[src/rtl/pg_sum_serializer.sv]
// pg_sum_serializer: last stage of the Brent-Kung adder. It takes the
// propagate and prefix-generate bits, captures sum = P ^ G together with the
// carry-out, and streams the sum LSB first in LANE-bit beats under
// valid/ready backpressure.
//
// state | meaning
// IDLE  | waiting for an operand, in_ready=1
// SEND  | presenting beat out_idx of the captured sum, out_valid=1
module pg_sum_serializer #(
    parameter int WIDTH = 64,
    parameter int LANE  = 16,
    localparam int BEATS = WIDTH / LANE,
    localparam int IDXW  = (BEATS > 1) ? $clog2(BEATS) : 1
) (
    input  logic             clk,
    input  logic             rst,
    input  logic             in_valid,
    output logic             in_ready,
    input  logic [WIDTH-1:0] in_p,
    input  logic [WIDTH:0]   in_g,
    output logic             out_valid,
    input  logic             out_ready,
    output logic [LANE-1:0]  out_sum,
    output logic [IDXW-1:0]  out_idx,
    output logic             out_last,
    output logic             out_cout,
    output logic             busy
);

    typedef enum logic {
        IDLE = 1'b0,
        SEND = 1'b1
    } state_t;

    state_t           state;
    // The captured sum is shifted right one lane per accepted beat, so the
    // current beat always sits in the low LANE bits and drains to zero.
    logic [WIDTH-1:0] sum_q;
    logic             cout_q;

    assign in_ready  = (state == IDLE);
    assign out_valid = (state == SEND);
    assign busy      = (state == SEND);
    assign out_sum   = sum_q[LANE-1:0];

    // Capture the operand, then step through the beats on each handshake.
    always_ff @(posedge clk) begin
        if (rst) begin
            state    <= IDLE;
            sum_q    <= '0;
            cout_q   <= 1'b0;
            out_idx  <= '0;
            out_last <= 1'b0;
            out_cout <= 1'b0;
        end else begin
            case (state)
                IDLE: begin
                    if (in_valid) begin
                        state    <= SEND;
                        sum_q    <= in_p ^ in_g[WIDTH-1:0];
                        cout_q   <= in_g[WIDTH];
                        out_idx  <= '0;
                        out_last <= (BEATS == 1);
                        out_cout <= (BEATS == 1) && in_g[WIDTH];
                    end
                end
                SEND: begin
                    if (out_ready) begin
                        sum_q <= sum_q >> LANE;
                        if (out_last) begin
                            state    <= IDLE;
                            cout_q   <= 1'b0;
                            out_idx  <= '0;
                            out_last <= 1'b0;
                            out_cout <= 1'b0;
                        end else begin
                            out_idx  <= out_idx + 1'b1;
                            out_last <= (int'(out_idx) + 2 == BEATS);
                            out_cout <= cout_q && (int'(out_idx) + 2 == BEATS);
                        end
                    end
                end
                default: state <= IDLE;
            endcase
        end
    end

endmodule
[config.mk]
export PLATFORM = asap7
export DESIGN_NAME = pg_sum_serializer
export DESIGN_NICKNAME = d
export VERILOG_FILES = /design/src/rtl/pg_sum_serializer.sv
export SDC_FILE = /design/constraint.sdc
export NUM_CORES = 1
export LEC_CHECK = 0
export ABC_CLOCK_PERIOD_IN_PS = 200
export CAP_MARGIN = 20
export CELL_PAD_IN_SITES_DETAIL_PLACEMENT = 0
export CELL_PAD_IN_SITES_GLOBAL_PLACEMENT = 1
export CORE_MARGIN = 1.5
export CORE_UTILIZATION = 46
export CORNER = TC
export CTS_BUF_LIST = BUFx4_ASAP7_75t_R BUFx8_ASAP7_75t_R
export DETAILED_ROUTE_END_ITERATION = 10
export DONT_BUFFER_PORTS = 1
export GPL_ROUTABILITY_DRIVEN = 0
export GPL_TIMING_DRIVEN = 0
export PLACE_DENSITY = 0.84
export SKIP_CTS_REPAIR_TIMING = 1
export SYNTH_ARGS = -nofsm -noshare
export SYNTH_HDL_FRONTEND = slang
export SYNTH_SLANG_ARGS = --single-unit
[constraint.sdc]
# times in ps, capacitances in fF
create_clock -name clk -period 200 [get_ports clk]
set_input_delay 20 -clock clk [delete_from_list [all_inputs] [get_ports clk]]
set_output_delay 20 -clock clk [all_outputs]
set_load 10 [all_outputs]
==> summary.txt <==
synthesis-stage register bit count = 70
site row count = 41
P_sw = 333 uW
Die Area = 202 sq um
port buffer count = 0
worst setup skew after layout = 4.63 ps
Syn. warnings = 1
Slew Viols, Final = 0
Final Hold Vio Count = 1
hold crit path type = in2reg
RSZ-0062 raised after global routing = true
Seq pwr share = 43.7%
CP max FO = 7
Setup crit start = busy$_SDFF_PP0_
worst r2r src = busy$_SDFF_PP0_
Iter 0 DRT Violations = 116
Final nets = 656
CTS clk-pin slew, worst paths = 24 ps
GRT Util Overall = 7.64%
vias per cell = 7.03
P&R area growth vs syn = 28.2%
Min-Delay Startpoint = in_valid
Overflow after GRT = 0
register-to-register setup slack = -64 ps
register area = 20.4 sq um
commonest cells after routing, fill and taps aside = BUFx2 (133), DFFHQNx1 (69), AO32x1 (50)
Antenna Nets Post-Route = 0
M3 Routed Length = 665 microns
r2r endpoint = sum_q[31]$_SDFFE_PP0P_
post-route cell area = 74.3 sq um
power share of the combinational group = 31.3%
Wirelength per Cell = 2.41 microns
CTS Sinks = 70
cell area after placement = 60.5 sq um
wire length on M2 = 513 microns
number of H-tree levels = 3
share of layout cells above drive strength 1 = 60.6%
CTS tree = built
reg2reg path depth = 6
CTS Buf Count = 9
Pleak = 0.0620 uW
critical path class = reg2out
post-synth cell types = 20
final wirelength = 1470 microns
vias in the first global route = 3657
Initial DRT Pass Iterations = 4
Filler cells = 574
TNS Setup = -3664 ps
final-report setup violation count = 72
Critical Path RT = 180 ps
Synth Net Count = 523
M4 WL = 180 microns
Syn Inst Count = 390
failing checks = hold timing, setup timing
switching share of power = 30.0%
area of the multi-input gates = 31.5 sq um
Worst Setup EP = out_valid
worst-skew pair later-pin latency = 64 ps
post-synthesis sequential area ratio = 35.2%
crit path time final = 270 ps
n_diodes = 0
Critical Path Sink Type = output pin
routed via count = 4287
Critical Path Source Type = register
Clock Tree Root = BUFx4
final worst slack = -69.7 ps
post-DP HPWL = 1060 microns
crit share post-route = 135%
largest net degree at the start of global routing = 13
max-capacitance violation count = 0
commonest non-fill, non-tap cell in the layout = BUFx2
initial cell density of the core = 46.8%
first-pass GRT wire length = 1900 microns
Syn Area/Cell = 0.149 sq um
Clock Path Buffers = 2
Clock power frac = 25.0%
pwr dens = 15000 nW/um^2
number of I/O pins = 156
Mapped Area = 57.9 sq um
ys flop type = DFFHQNx1
Int Pwr = 777 uW
asr flop ratio synth = 0%
Crit path arrival time = 250 ps
Core Region = 124 sq um
Die Ht = 14.2 microns
Max Fclk = 3710 MHz
outcome = finished with violations
Max IR drop VDD = 9100 uV
Slew HR = 67.7%
DRC = 0
Die W = 14.2 microns
Fin Hold WS = -13.0 ps
worst slew pin tran = 104 ps
-- logic make-up after synthesis --
group                  synth area share, %
AND/OR/NAND/NOR                       4.10
buffers and inverters                 10.7
XOR/XNOR                              17.7
AO/OA/AOI/OAI                         32.3
flip-flops                            35.2
-- registers in the layout (all words and copies together), names as in the netlist --
name	flops
busy	1
cout_q	1
out_cout	1
out_idx	2
out_last	1
sum_q	64
-- area by class of cell --
| type | count | area share (%) |
|---|---|---|
| plain buffers | 52 | 7.87 |
| clock buffers | 11 | 1.71 |
| inverters | 40 | 2.47 |
| clock inverters | 5 | 0.530 |
| flip-flops and latches | 70 | 27.5 |
| repair buffers | 122 | 14.3 |
| multi-input cells | 228 | 42.4 |
| well taps | 82 | 3.22 |
-- through the flow --
stage | utilization [%] | hold slack, ps | worst slack [ps] | power (uW) | cells
after global placement | 48.9 | 33.9 | -51.1 | 754 | 472
after detailed placement | 48.9 | 34.1 | -53.5 | 756 | 472
after global routing | 60.0 | -16.5 | -76.5 | 1140 | 610
after floorplan | - | 33.3 | -34.8 | 729 | 390
final | 60.0 | -13.0 | -69.7 | 1110 | 610
after CTS | 50.2 | -33.2 | -107 | 1020 | 488
-- layer usage --
| metal | up-vias | global-route usage, % | part of all wire, % |
|---|---|---|---|
| M4 | 95 | 3.45 | 12 |
| M1 | 1659 | - | - |
| M5 | 0 | 3.95 | 7.6 |
| M6 | 0 | 0 | 0 |
| M3 | 338 | 13.7 | 45 |
| M7 | - | 0 | 0 |
| M2 | 2195 | 16.7 | 35 |
-- power by group through the flow --
stage          Clock [uW]  Sequential, uW  Combinational, uW
2_1_floorplan           0             496                232
5_1_grt               295             488                361
4_1_cts               280             485                255
3_3_place_gp            0             502                252
3_5_place_dp            0             502                254
6_report              277             486                347
-- cells in the mapped netlist, types with 5 or more instances --
| master | instances | area [sq um] |
|---|---|---|
| BUFx3 | 6 | 0.525 |
| AND2x2 | 20 | 1.75 |
| INVx1 | 40 | 1.75 |
| DFFHQNx1 | 70 | 20.4 |
| XNOR2x2 | 48 | 7.70 |
| AO32x1 | 50 | 5.83 |
| OA21x2 | 21 | 2.14 |
| OA211x2 | 18 | 2.10 |
| XOR2x2 | 16 | 2.57 |
| BUFx6f | 5 | 0.729 |
| BUFx2 | 40 | 2.92 |
| AOI211x1 | 48 | 8.40 |
-- worst min-delay path by stage --
stage                                  to  slack, ps  cells after the start
final                     busy$_SDFF_PP0_        -13                      2
after global routing      busy$_SDFF_PP0_        -16                      2
after CTS                 busy$_SDFF_PP0_        -33                      1
after detailed placement  busy$_SDFF_PP0_         34                      1
after global placement    busy$_SDFF_PP0_         34                      1
after floorplan           busy$_SDFF_PP0_         33                      1
-- worst max-delay path, cell delays in order, from the launching register on --
cell and delay (ps):
DFFHQNx2 103, INVx4 29, BUFx12f 27, BUFx12f 22
Power figures use the tool's default switching activity.
